==> src/rtl/bin_search_ctrl.sv <==
// ---------------------------------------------------------------------------
// bin_search_ctrl
//
// Sequential initiator for a magnitude comparator. It drives a candidate onto
// the comparator B side, reads GT/LT/EQ back, and binary-searches the unknown
// value sitting on the A side. It is used to self-check comparator slices and
// to resolve thresholds without reading A directly.
//
// One probe is made every (SETTLE+1) cycles, with at most WIDTH+1 probes.
// Inconsistent flags, an exhausted range or a runaway probe count end the
// search with an error pulse.
//
// Ports
//   i_clk     rising-edge clock
//   i_rst     asynchronous, active-high reset
//   i_start   1-cycle pulse; starts a search when idle
//   i_GT      comparator: A >  o_guess
//   i_LT      comparator: A <  o_guess
//   i_EQ      comparator: A == o_guess
//   o_guess   registered candidate driven to comparator B (held when idle)
//   o_busy    search in progress
//   o_done    1-cycle pulse: search finished, o_result valid
//   o_err     1-cycle pulse, coincident with o_done: search failed
//   o_result  found value; held until the next accepted i_start
//   o_probes  probes used by the last search; held
// ---------------------------------------------------------------------------
module bin_search_ctrl #(
    parameter int WIDTH  = 4,
    parameter int SETTLE = 0
) (
    input  logic                          i_clk,
    input  logic                          i_rst,
    input  logic                          i_start,
    input  logic                          i_GT,
    input  logic                          i_LT,
    input  logic                          i_EQ,
    output logic [WIDTH-1:0]              o_guess,
    output logic                          o_busy,
    output logic                          o_done,
    output logic                          o_err,
    output logic [WIDTH-1:0]              o_result,
    output logic [$clog2(WIDTH+2)-1:0]    o_probes
);

    localparam int PW = $clog2(WIDTH + 2);

    // lo/hi carry one extra bit so lo can step past the top of the range
    // (lo = 2**WIDTH) without wrapping back to zero.
    localparam logic [WIDTH:0]   RANGE_MAX   = {1'b0, {WIDTH{1'b1}}};
    localparam logic [WIDTH:0]   ONE_W1      = {{WIDTH{1'b0}}, 1'b1};
    localparam logic [WIDTH-1:0] FIRST_GUESS = {1'b0, {(WIDTH-1){1'b1}}};
    localparam logic [PW-1:0]    PROBE_ONE   = {{(PW-1){1'b0}}, 1'b1};
    localparam logic [PW-1:0]    PROBE_LIMIT = PW'(WIDTH + 1);
    localparam logic [3:0]       SETTLE_LAST = 4'((SETTLE > 0) ? (SETTLE - 1) : 0);

    typedef enum logic [2:0] {
        ST_IDLE  = 3'd0,
        ST_WAIT  = 3'd1,
        ST_PROBE = 3'd2,
        ST_DONE  = 3'd3,
        ST_ERR   = 3'd4
    } state_t;

    // With no settle time the wait state is skipped entirely.
    localparam state_t ST_ISSUE = (SETTLE == 0) ? ST_PROBE : ST_WAIT;

    state_t            state_q,  state_d;
    logic [WIDTH:0]    lo_q,     lo_d;
    logic [WIDTH:0]    hi_q,     hi_d;
    logic [3:0]        cnt_q,    cnt_d;
    logic [WIDTH-1:0]  guess_q,  guess_d;
    logic              busy_q,   busy_d;
    logic              done_q,   done_d;
    logic              err_q,    err_d;
    logic [WIDTH-1:0]  result_q, result_d;
    logic [PW-1:0]     probes_q, probes_d;

    // Candidate bounds after a GT or LT answer, and the sums whose halves
    // give the next midpoint. All at WIDTH+1 bits; the sums cannot overflow
    // because lo <= 2**WIDTH and hi <= 2**WIDTH-1.
    logic [WIDTH:0] gt_lo, lt_hi, gt_sum, lt_sum;
    logic [PW-1:0]  probes_inc;

    assign gt_lo      = {1'b0, guess_q} + ONE_W1;
    assign lt_hi      = {1'b0, guess_q} - ONE_W1;
    assign gt_sum     = gt_lo + hi_q;
    assign lt_sum     = lo_q + lt_hi;
    assign probes_inc = probes_q + PROBE_ONE;

    always_comb begin
        state_d  = state_q;
        lo_d     = lo_q;
        hi_d     = hi_q;
        cnt_d    = cnt_q;
        guess_d  = guess_q;
        busy_d   = busy_q;
        done_d   = 1'b0;
        err_d    = 1'b0;
        result_d = result_q;
        probes_d = probes_q;

        case (state_q)
            ST_IDLE: begin
                if (i_start) begin
                    lo_d     = '0;
                    hi_d     = RANGE_MAX;
                    guess_d  = FIRST_GUESS;
                    probes_d = '0;
                    result_d = '0;
                    busy_d   = 1'b1;
                    cnt_d    = '0;
                    state_d  = ST_ISSUE;
                end
            end

            ST_WAIT: begin
                if (cnt_q == SETTLE_LAST) begin
                    cnt_d   = '0;
                    state_d = ST_PROBE;
                end else begin
                    cnt_d = cnt_q + 4'd1;
                end
            end

            ST_PROBE: begin
                probes_d = probes_inc;
                // Anything not explicitly resolved below is a failure:
                // no flag, several flags, exhausted range or probe limit.
                state_d  = ST_ERR;
                case ({i_GT, i_LT, i_EQ})
                    3'b001: begin
                        result_d = guess_q;
                        state_d  = ST_DONE;
                    end
                    3'b100: begin
                        if (gt_lo <= hi_q && probes_inc != PROBE_LIMIT) begin
                            lo_d    = gt_lo;
                            guess_d = WIDTH'(gt_sum >> 1);
                            state_d = ST_ISSUE;
                        end
                    end
                    3'b010: begin
                        if (guess_q != '0 && lo_q <= lt_hi &&
                            probes_inc != PROBE_LIMIT) begin
                            hi_d    = lt_hi;
                            guess_d = WIDTH'(lt_sum >> 1);
                            state_d = ST_ISSUE;
                        end
                    end
                    default: ;
                endcase

                if (state_d == ST_DONE) begin
                    done_d = 1'b1;
                    busy_d = 1'b0;
                end else if (state_d == ST_ERR) begin
                    done_d   = 1'b1;
                    err_d    = 1'b1;
                    busy_d   = 1'b0;
                    result_d = '0;
                end
            end

            // The pulse is already on the outputs; i_start is ignored here.
            ST_DONE, ST_ERR: begin
                state_d = ST_IDLE;
            end

            default: begin
                state_d = ST_IDLE;
                busy_d  = 1'b0;
            end
        endcase
    end

    always_ff @(posedge i_clk or posedge i_rst) begin
        if (i_rst) begin
            state_q  <= ST_IDLE;
            lo_q     <= '0;
            hi_q     <= '0;
            cnt_q    <= '0;
            guess_q  <= '0;
            busy_q   <= 1'b0;
            done_q   <= 1'b0;
            err_q    <= 1'b0;
            result_q <= '0;
            probes_q <= '0;
        end else begin
            state_q  <= state_d;
            lo_q     <= lo_d;
            hi_q     <= hi_d;
            cnt_q    <= cnt_d;
            guess_q  <= guess_d;
            busy_q   <= busy_d;
            done_q   <= done_d;
            err_q    <= err_d;
            result_q <= result_d;
            probes_q <= probes_d;
        end
    end

    assign o_guess  = guess_q;
    assign o_busy   = busy_q;
    assign o_done   = done_q;
    assign o_err    = err_q;
    assign o_result = result_q;
    assign o_probes = probes_q;

endmodule
==> config.mk <==
export PLATFORM = ihp-sg13g2
export DESIGN_NAME = bin_search_ctrl
export DESIGN_NICKNAME = d
export VERILOG_FILES = /design/src/rtl/bin_search_ctrl.sv
export SDC_FILE = /design/constraint.sdc
export NUM_CORES = 1
export LEC_CHECK = 0
export ABC_AREA = 1
export BUFFER_PORTS_ARGS = -buffer_cell sg13g2_buf_1
export CELL_PAD_IN_SITES_DETAIL_PLACEMENT = 0
export CELL_PAD_IN_SITES_GLOBAL_PLACEMENT = 1
export CORE_UTILIZATION = 35
export DETAILED_ROUTE_END_ITERATION = 10
export HOLD_SLACK_MARGIN = 0.03
export PLACE_DENSITY_LB_ADDON = 0.1
export SLEW_MARGIN = 20
export SYNTH_ARGS = -nofsm -noshare
export SYNTH_HDL_FRONTEND = slang
export SYNTH_SLANG_ARGS = --single-unit
==> constraint.sdc <==
create_clock -name i_clk -period 1.1 [get_ports i_clk]
set_input_delay 0.11 -clock i_clk [delete_from_list [all_inputs] [get_ports i_clk]]
set_output_delay 0.11 -clock i_clk [all_outputs]
set_load 0.01 [all_outputs]
### After elaboration in Yosys (flattened, before gate mapping)

Index checks and enable logic that the tools add are counted.

* bits in registers: 31
* output and inout port bits: 14

* bitwise operators: 1
* equality and inequality tests: 20
* muxes and demuxes: 38
* add/sub/neg operators: 6
* reduce and logical (&&, ||, !) cells: 16
* order comparisons: 2

Operators by type and width (count)
* 4-bit 2-to-1 mux: 8
* 4-bit case mux with 2 select lines: 4
* 5-bit 2-to-1 mux: 6
* 5-bit case mux with 2 select lines: 2
* 3-bit 2-to-1 mux: 6
* 3-bit case mux with 3 select lines: 2
* 3-bit by 2-bit equality test with 1-bit output, second input constant: 4
* 3-bit inequality test, second input constant: 4
* 5-bit adder: 2
* 5-bit <= comparator: 2
* 3-bit equality test, second input constant: 3
* 1-bit 2-to-1 mux: 8
* 2-bit inequality test, second input constant: 4
* 4-bit AND reduction: 2
* 3-bit by 1-bit equality test with 1-bit output, second input constant: 2
* 3-bit case mux with 2 select lines: 1
* 2-bit AND reduction: 3
* 4-bit by 1-bit adder with 5-bit output, second input constant: 1
* 5-bit AND reduction: 1
* 4-bit by 1-bit subtractor with 5-bit output, second input constant: 1
* 4-bit by 1-bit adder with 4-bit output, second input constant: 1
* 4-bit zero test: 1
* 2-bit by 1-bit inequality test with 1-bit output, second input constant: 2
* 2-bit nonzero test: 2
* other kinds (9): 11

### Longest topological paths before layout

Gate-level depths: netlist of the first run.

* depth after elaboration: 11
* gate-level depth with buffers: 14
* gate-level depth less buffers: 14

### Worst setup path after synthesis of the first run

Ideal clock, no wire load.

* path kind: register -> register
* start point: reg guess_q[0], in the netlist o_guess[0]
* end point: reg guess_q[3], in the netlist o_guess[3]
* slack: -0.047 ns
* path buffers: 0
* setup time: 0.119 ns
* cell stages (with the launch flop): 14
* data required time: 0.981 ns
* arrival time: 1.028 ns
* cells stage by stage: dfrbpq_1 -> nand2_2 -> inv_4 -> nor2_1 -> nor2_1 -> a21oi_2 -> o21ai_1 -> nand2_2 -> nand2_1 -> nand2_1 -> nand3_1 -> nand2_1 -> nand2_1 -> nand2_1

* cells in the longest elaborated chain, start to end: 6

Ends and longest elaborated chain
* start: declaration: line 71 `logic [WIDTH-1:0] guess_q, guess_d;`
* start signal: assignment: line 193 `guess_q <= guess_d;`
* branches (longest 6 deep; another with 4-bit by 1-bit subtractor with 5-bit output)

Parallel ways; which one is timed is not known. The select of a mux whose other input is x is not followed.
A chain may end at the register's enable or synchronous reset.

### Worst setup path in the final report of the first run

Same ends and word-level chain as after synthesis.

==> results of run 1 <==
-- cell type report --
type                            count  area (um2)
Fill cell                         591        4843
Multi-Input combinational cell    174        1673
Sequential cell                    31        1522
Timing Repair Buffer               97       776.6
Inverter                           35       214.1
Clock buffer                       15       174.2
Clock inverter                      1       5.443
-- metal layers --
layer   vias to the layer above  track usage [%]
Metal1                     1036                -
Metal5                        -                0
Metal4                        0                0
Metal2                      792            12.63
Metal3                       19            9.958
-- cells by family after synthesis --
| group | synth area share (%) |
|---|---|
| compound gates | 16.33 |
| simple gates | 27.17 |
| flops | 45.30 |
| buf+inv | 6.873 |
| xor+xnor | 4.329 |
-- critical path, cell delays in order (launching register included) --
cell	delay, ns
sg13g2_dfrbpq_2	0.23
sg13g2_buf_1	0.09
sg13g2_inv_2	0.05
sg13g2_nand2_2	0.05
sg13g2_nand3_1	0.11
sg13g2_a21oi_2	0.11
sg13g2_o21ai_1	0.14
sg13g2_nand2_2	0.07
sg13g2_nand2_2	0.05
sg13g2_nand2_2	0.03
sg13g2_nand3_1	0.08
sg13g2_nand2_1	0.04
sg13g2_nand2_1	0.05
sg13g2_nand2_1	0.03
-- cells in the mapped netlist (2+ instances only) --
library cell	instances
sg13g2_nor2_1	32
sg13g2_dfrbpq_1	31
sg13g2_nand2_1	29
sg13g2_inv_1	28
sg13g2_o21ai_1	28
sg13g2_nand3_1	17
sg13g2_a21oi_1	15
sg13g2_nand2_2	12
sg13g2_xnor2_1	9
sg13g2_a22oi_1	8
sg13g2_inv_2	6
sg13g2_nand2b_1	5
sg13g2_a21oi_2	4
sg13g2_nor2_2	3
sg13g2_nand4_1	2
sg13g2_nor2b_1	2
sg13g2_nor3_1	2
-- worst max path at each step --
| stage | from | end | slack (ns) | depth (start not counted) |
|---|---|---|---|---|
| floorplan | o_guess[2]$_DFFE_PP0P_ | o_guess[3]$_DFFE_PP0P_ | 0.01 | 9 |
| global placement | o_guess[1]$_DFFE_PP0P_ | o_guess[2]$_DFFE_PP0P_ | -0.16 | 9 |
| detailed placement | o_guess[1]$_DFFE_PP0P_ | o_guess[2]$_DFFE_PP0P_ | -0.14 | 9 |
| CTS | o_guess[1]$_DFFE_PP0P_ | o_guess[2]$_DFFE_PP0P_ | -0.11 | 9 |
| global route | o_guess[0]$_DFFE_PP0P_ | o_guess[3]$_DFFE_PP0P_ | -0.26 | 13 |
| finish | o_guess[0]$_DFFE_PP0P_ | o_guess[3]$_DFFE_PP0P_ | -0.14 | 13 |
-- what timing repair did --
item | CTS | global route
setup buffers | 10 | 13
resized for setup | 9 | 15
hold buffers | 0 | 0
pin swaps | 6 | 16
setup endpoints to repair | 21 | 26
gates cloned | 0 | 0
-- state kept, by name, summed over array words and instances (netlist names), 3 cells and up --
signal    cells
cnt_q         4
hi_q          5
lo_q          5
o_guess       4
o_probes      3
o_result      4
state_q       3
-- power by group through the flow --
stage          Sequential (mW)  Combinational [mW]  Clock, mW
2_1_floorplan             2.16                1.35          0
3_3_place_gp              2.13                2.30          0
3_5_place_dp              2.13                2.29          0
4_1_cts                   2.11                2.39      0.677
5_1_grt                   2.14                2.83      0.730
6_report                  2.11                2.53      0.658
-- metrics by stage --
step	utilization, %	hold slack [ns]	instances	TNS, ns	total power, mW
final	47.41	0.1859	353	-2.181	5.295
after global routing	47.41	0.1936	353	-4.243	5.698
after CTS	46.03	0.1707	343	-1.696	5.182
after detailed placement	42.98	0.2975	317	-1.573	4.422
after global placement	42.98	0.2882	317	-1.749	4.430
after floorplan	-	0.2773	242	0	3.509
==> flow_summary.json, run 1 <==
{
  "route.metal3.wl_um": 3342,
  "worstReg2RegStart": "o_guess[0]$_DFFE_PP0P_",
  "wl_metal2_um": 3516,
  "max_freq_ghz": 0.8038,
  "syn-mean-instance-area_um2": 13.86,
  "internal_power_mw": 3.444,
  "worst_endpoint_required_time_ns": 1.21,
  "coreArea_um2": 9208,
  "flow.area_growth_from_synthesis_pct": 30.19,
  "slew-limit-headroom_pct": 90.83,
  "place.gp.congestion": 0.4753,
  "cts_num_sinks": 31,
  "global_route.usage.total_pct": 5.579,
  "min-delay-path-class": "primary input to register",
  "synth_cell_type_count": 26,
  "regToRegSetupSlack_ns": -0.14,
  "fanout_violations": 0,
  "worstSetupStartpointType": "register",
  "cp.arrival_ns": 1.36,
  "antenna_cells_inserted": 0,
  "final_cell_mix": "sg13g2_buf_1, sg13g2_dfrbpq_1, sg13g2_o21ai_1, sg13g2_inv_1, sg13g2_nor2_1",
  "synth_ff_type": "sg13g2_dfrbpq_1",
  "r2r_end": "o_guess[3]$_DFFE_PP0P_",
  "drv.max_cap_violation_count": 0,
  "timing.setup.critical_path_class": "register to register",
  "drc": 0,
  "syn_area_um2": 3353,
  "timing_max_transition_violations_final": 0,
  "post_drt_wl_per_cell_um": 19.61,
  "mostFrequentLayoutCell": "sg13g2_buf_1",
  "tapCellCount": 0,
  "cts_tree": "done",
  "pwr-share-comb_pct": 47.7,
  "place.detailed.hpwl_um": 5306,
  "hp-start": "i_GT",
  "setup_repair_after_global_routing_missed_its_margin": "true",
  "ios": 20,
  "clkSlewWorstSetupHoldPaths_ns": 0.04,
  "synthDominantCellAreaShare_pct": 45.30,
  "top_layer": "Metal4",
  "die_x_um": 132.9,
  "ys_top_cells_by_area": "sg13g2_dfrbpq_1, sg13g2_o21ai_1, sg13g2_nor2_1",
  "maximum_number_of_pins_on_one_net_before_global_route_repair": 9,
  "totalWireLength_um": 6921,
  "worstRegToRegCells": 13,
  "tightest_slew_ns": 0.2299,
  "hold-path-cell-count": 4,
  "die_area_um2": 17660,
  "grt_pass1_wl_um": 10840,
  "grt.overflow.total": 0,
  "worst_supply_voltage_drop_on_vdd_mv": 19.26,
  "finalClockSkew_ns": 0.005999,
  "failing_checks": "negative setup slack",
  "clock_latency_ns": 0.23,
  "finalCriticalPeriod_ns": 1.244,
  "worstPathMaxFanout": 7,
  "routed_via_density": 5.232,
  "power_frac_seq_pct": 39.9,
  "power_switching_share_pct": 34.95,
  "post_synthesis_instance_total": 242,
  "metal4_wirelength_um": 62,
  "final_hold_viol_count": 0,
  "pwr-share-clk_pct": 12.4,
  "floorplan.die.height_um": 132.9,
  "finish.net_count": 354,
  "placed_cell_area_um2": 3957,
  "drt_iter0_markers": 84,
  "synth_nets": 248,
  "drtAntennaViolNets": 0,
  "htree_num_levels": 3,
  "final_min_period_over_clock_period_pct": 113.1,
  "fp-row-count": 25,
  "final_layout_size_suffix_gt1_share_pct": 19.83,
  "final_area_um2": 4365,
  "cts_buffers": 9,
  "vias_in_the_first_global_route": 1900,
  "synth_largest_area_cell": "sg13g2_dfrbpq_1",
  "final.setup.worst_slack_ns": -0.1440,
  "synthesis.yosys.warnings": 1,
  "post-place-ws_ns": -0.1435,
  "io_buffers": 19,
  "synth_seq_cells": 31,
  "start_util_pct": 36.41,
  "p_switching_mw": 1.851,
  "p_leak_nw": 319.2,
  "cellPowerDensity_nw_per_um2": 1213,
  "grt_antenna_before_repair": 0,
  "outcome": "finished, violations left",
  "drt_first_pass_iters": 4,
  "hold-path-endpoint": "state_q[0]$_DFFE_PP0P_",
  "setup-violations-final": 22,
  "seq_area_frac_synth_pct": 45.30,
  "cts_buffer_depth": 2,
  "root_buffer": "sg13g2_buf_4",
  "cp-end-kind": "register",
  "detailroute.via_count": 1847
}
No activity file was read; power rests on OpenSTA's default activity.
==> inputs of run 2 (changes only) <==
Settings changed: BUFFER_PORTS_ARGS -buffer_cell sg13g2_buf_1 to not set, DONT_BUFFER_PORTS set to 1.
==> run 2 against run 1 <==
The flow still finishes with violations (negative setup slack); via count rose by 1.2%; register-to-register slack barely moved; hold slack got worse by 0.084 ns; critical path type unchanged; flip-flop and latch count did not move; setup slack improved by 0.0057 ns; largest cell class unchanged; first-iteration DRC count fell by 2.4%; sequential share of layout area fell by 1.4 points; sequential power barely moved; highest routed layer unchanged; clock skew rose by 0.0089 ns; final cell count rose by 2.5%; critical path depth fell by 4.
==> flow_summary.json, run 2 (synthesis gave the netlist of run 1 again) <==
{
  "outcome": "finished, violations left",
  "failing_checks": "negative setup slack",
  "drtAntennaViolNets": 0,
  "worstReg2RegStart": "o_guess[1]$_DFFE_PP0P_",
  "start_util_pct": 36.41,
  "mostFrequentLayoutCell": "sg13g2_buf_1",
  "max_freq_ghz": 0.8075,
  "fp-row-count": 25,
  "cp.arrival_ns": 1.35,
  "timing.setup.critical_path_class": "register to register",
  "final.setup.worst_slack_ns": -0.1384,
  "totalWireLength_um": 6964,
  "setup_repair_after_global_routing_missed_its_margin": "true",
  "min-delay-path-class": "primary input to register",
  "cts_num_sinks": 31,
  "worst_endpoint_required_time_ns": 1.21,
  "grt_antenna_before_repair": 0,
  "hp-start": "i_LT",
  "post_drt_wl_per_cell_um": 19.24,
  "clock_latency_ns": 0.23,
  "grt.overflow.total": 0,
  "cellPowerDensity_nw_per_um2": 1236,
  "fill_cells": 560,
  "place.gp.congestion": 0.4750,
  "coreArea_um2": 9208,
  "final_hold_viol_count": 0,
  "finalClockSkew_ns": 0.01485,
  "clkSlewWorstSetupHoldPaths_ns": 0.05,
  "hold-path-cell-count": 3,
  "worstSetupStartpointType": "register",
  "routed_via_density": 5.166,
  "worstPathMaxFanout": 5,
  "drt_iter0_markers": 82,
  "fanout_violations": 0,
  "place.detailed.hpwl_um": 5361,
  "drv.max_cap_violation_count": 0,
  "reg_top3": "hi_q x5, lo_q x5",
  "antenna_cells_inserted": 0,
  "placed_cell_area_um2": 3954,
  "flow.area_growth_from_synthesis_pct": 35.44,
  "worst_supply_voltage_drop_on_vdd_mv": 11.13,
  "total_power_mw": 5.612,
  "die_area_um2": 17660,
  "r2r_end": "o_guess[2]$_DFFE_PP0P_",
  "slew-limit-headroom_pct": 91.37,
  "cts_tree": "done",
  "p_leak_nw": 315.5,
  "ios": 20,
  "cts_buffers": 9,
  "setup-violations-final": 20,
  "die_x_um": 132.9,
  "drc": 0,
  "grt_pass1_wl_um": 11260,
  "worstRegToRegCells": 9,
  "hold_buffers": 0,
  "final_cell_mix": "sg13g2_buf_1, sg13g2_dfrbpq_1, sg13g2_inv_1, sg13g2_o21ai_1, sg13g2_nand2_1",
  "root_buffer": "sg13g2_buf_4",
  "io_buffers": 0,
  "drt_first_pass_iters": 4,
  "regToRegSetupSlack_ns": -0.14,
  "floorplan.die.height_um": 132.9,
  "finalCriticalPeriod_ns": 1.238,
  "final_min_period_over_clock_period_pct": 112.6,
  "finish.utilization_pct": 49.32,
  "tapCellCount": 0,
  "cts_buffer_depth": 2,
  "final_area_um2": 4541,
  "detailroute.via_count": 1870,
  "global_route.usage.total_pct": 5.832,
  "tightest_slew_ns": 0.2164,
  "hold-path-endpoint": "state_q[0]$_DFFE_PP0P_",
  "finish.net_count": 363,
  "timing_max_transition_violations_final": 0,
  "htree_num_levels": 3,
  "vias_in_the_first_global_route": 1943,
  "cp-end-kind": "register",
  "final_layout_size_suffix_gt1_share_pct": 22.38,
  "maximum_number_of_pins_on_one_net_before_global_route_repair": 9
}
[run 2: area by class of cell]
class,instances,area [um2],share of cell area (%)
Inverter,35,215.9,4.754
Sequential cell,31,1522,33.52
Multi-Input combinational cell,174,1689,37.20
Timing Repair Buffer,106,934.4,20.58
Clock buffer,15,174.2,3.835
Clock inverter,1,5.443,0.1199
[run 2: report_power, final]
part | internal (mW) | switching, mW | total (mW)
combinational | 1.36 | 1.47 | 2.82
clock | 0.363 | 0.301 | 0.664
sequential | 1.97 | 0.157 | 2.13
total | 3.69 | 1.92 | 5.61
[run 2: layer usage]
layer / GRT usage, % / part of all wire (%) / routed length [um] / vias up
Metal1: - / - / - / 1058
Metal5: 0 / 0 / 0 / -
Metal2: 13.32 / 51 / 3580 / 791
Metal3: 10.10 / 47 / 3302 / 21
Metal4: 0.2936 / 1.2 / 82 / 0
[run 2: per-stage QoR]
step / hold slack [ns] / TNS [ns] / cells / worst slack [ns]
global placement: 0.2878 / -1.611 / 315 / -0.1656
CTS: 0.1043 / -1.683 / 356 / -0.1154
detailed placement: 0.2867 / -1.794 / 315 / -0.1651
floorplan: 0.2773 / 0 / 242 / 0.01030
finish: 0.1017 / -1.250 / 362 / -0.1384
global route: 0.1139 / -3.996 / 362 / -0.2382
[run 2: how the worst max path moves through the flow]
stage / slack [ns] / start / cells after the start / to
after floorplan: 0.01 / o_guess[2]$_DFFE_PP0P_ / 9 / o_guess[3]$_DFFE_PP0P_
after global placement: -0.17 / o_guess[0]$_DFFE_PP0P_ / 11 / o_busy$_DFFE_PP0P_
after detailed placement: -0.17 / o_guess[0]$_DFFE_PP0P_ / 11 / o_busy$_DFFE_PP0P_
after CTS: -0.12 / o_guess[1]$_DFFE_PP0P_ / 12 / o_guess[3]$_DFFE_PP0P_
after global routing: -0.24 / o_guess[1]$_DFFE_PP0P_ / 12 / o_guess[3]$_DFFE_PP0P_
final: -0.14 / o_guess[1]$_DFFE_PP0P_ / 9 / o_guess[2]$_DFFE_PP0P_
[run 2: critical path: stages (launching register included)]
cell,delay (ns)
sg13g2_dfrbpq_2,0.22
sg13g2_buf_2,0.09
sg13g2_nor2_2,0.09
sg13g2_xnor2_1,0.14
sg13g2_nor2_1,0.08
sg13g2_o21ai_1,0.15
sg13g2_buf_1,0.12
sg13g2_xor2_1,0.10
sg13g2_a21oi_1,0.07
sg13g2_a22oi_1,0.07
[run 2: timing repair]
| item | 4_1_cts | 5_1_grt |
|---|---|---|
| gates resized for setup | 19 | 18 |
| setup buffers | 26 | 10 |
| endpoints found under the setup margin | 22 | 27 |
| pin swaps | 11 | 19 |
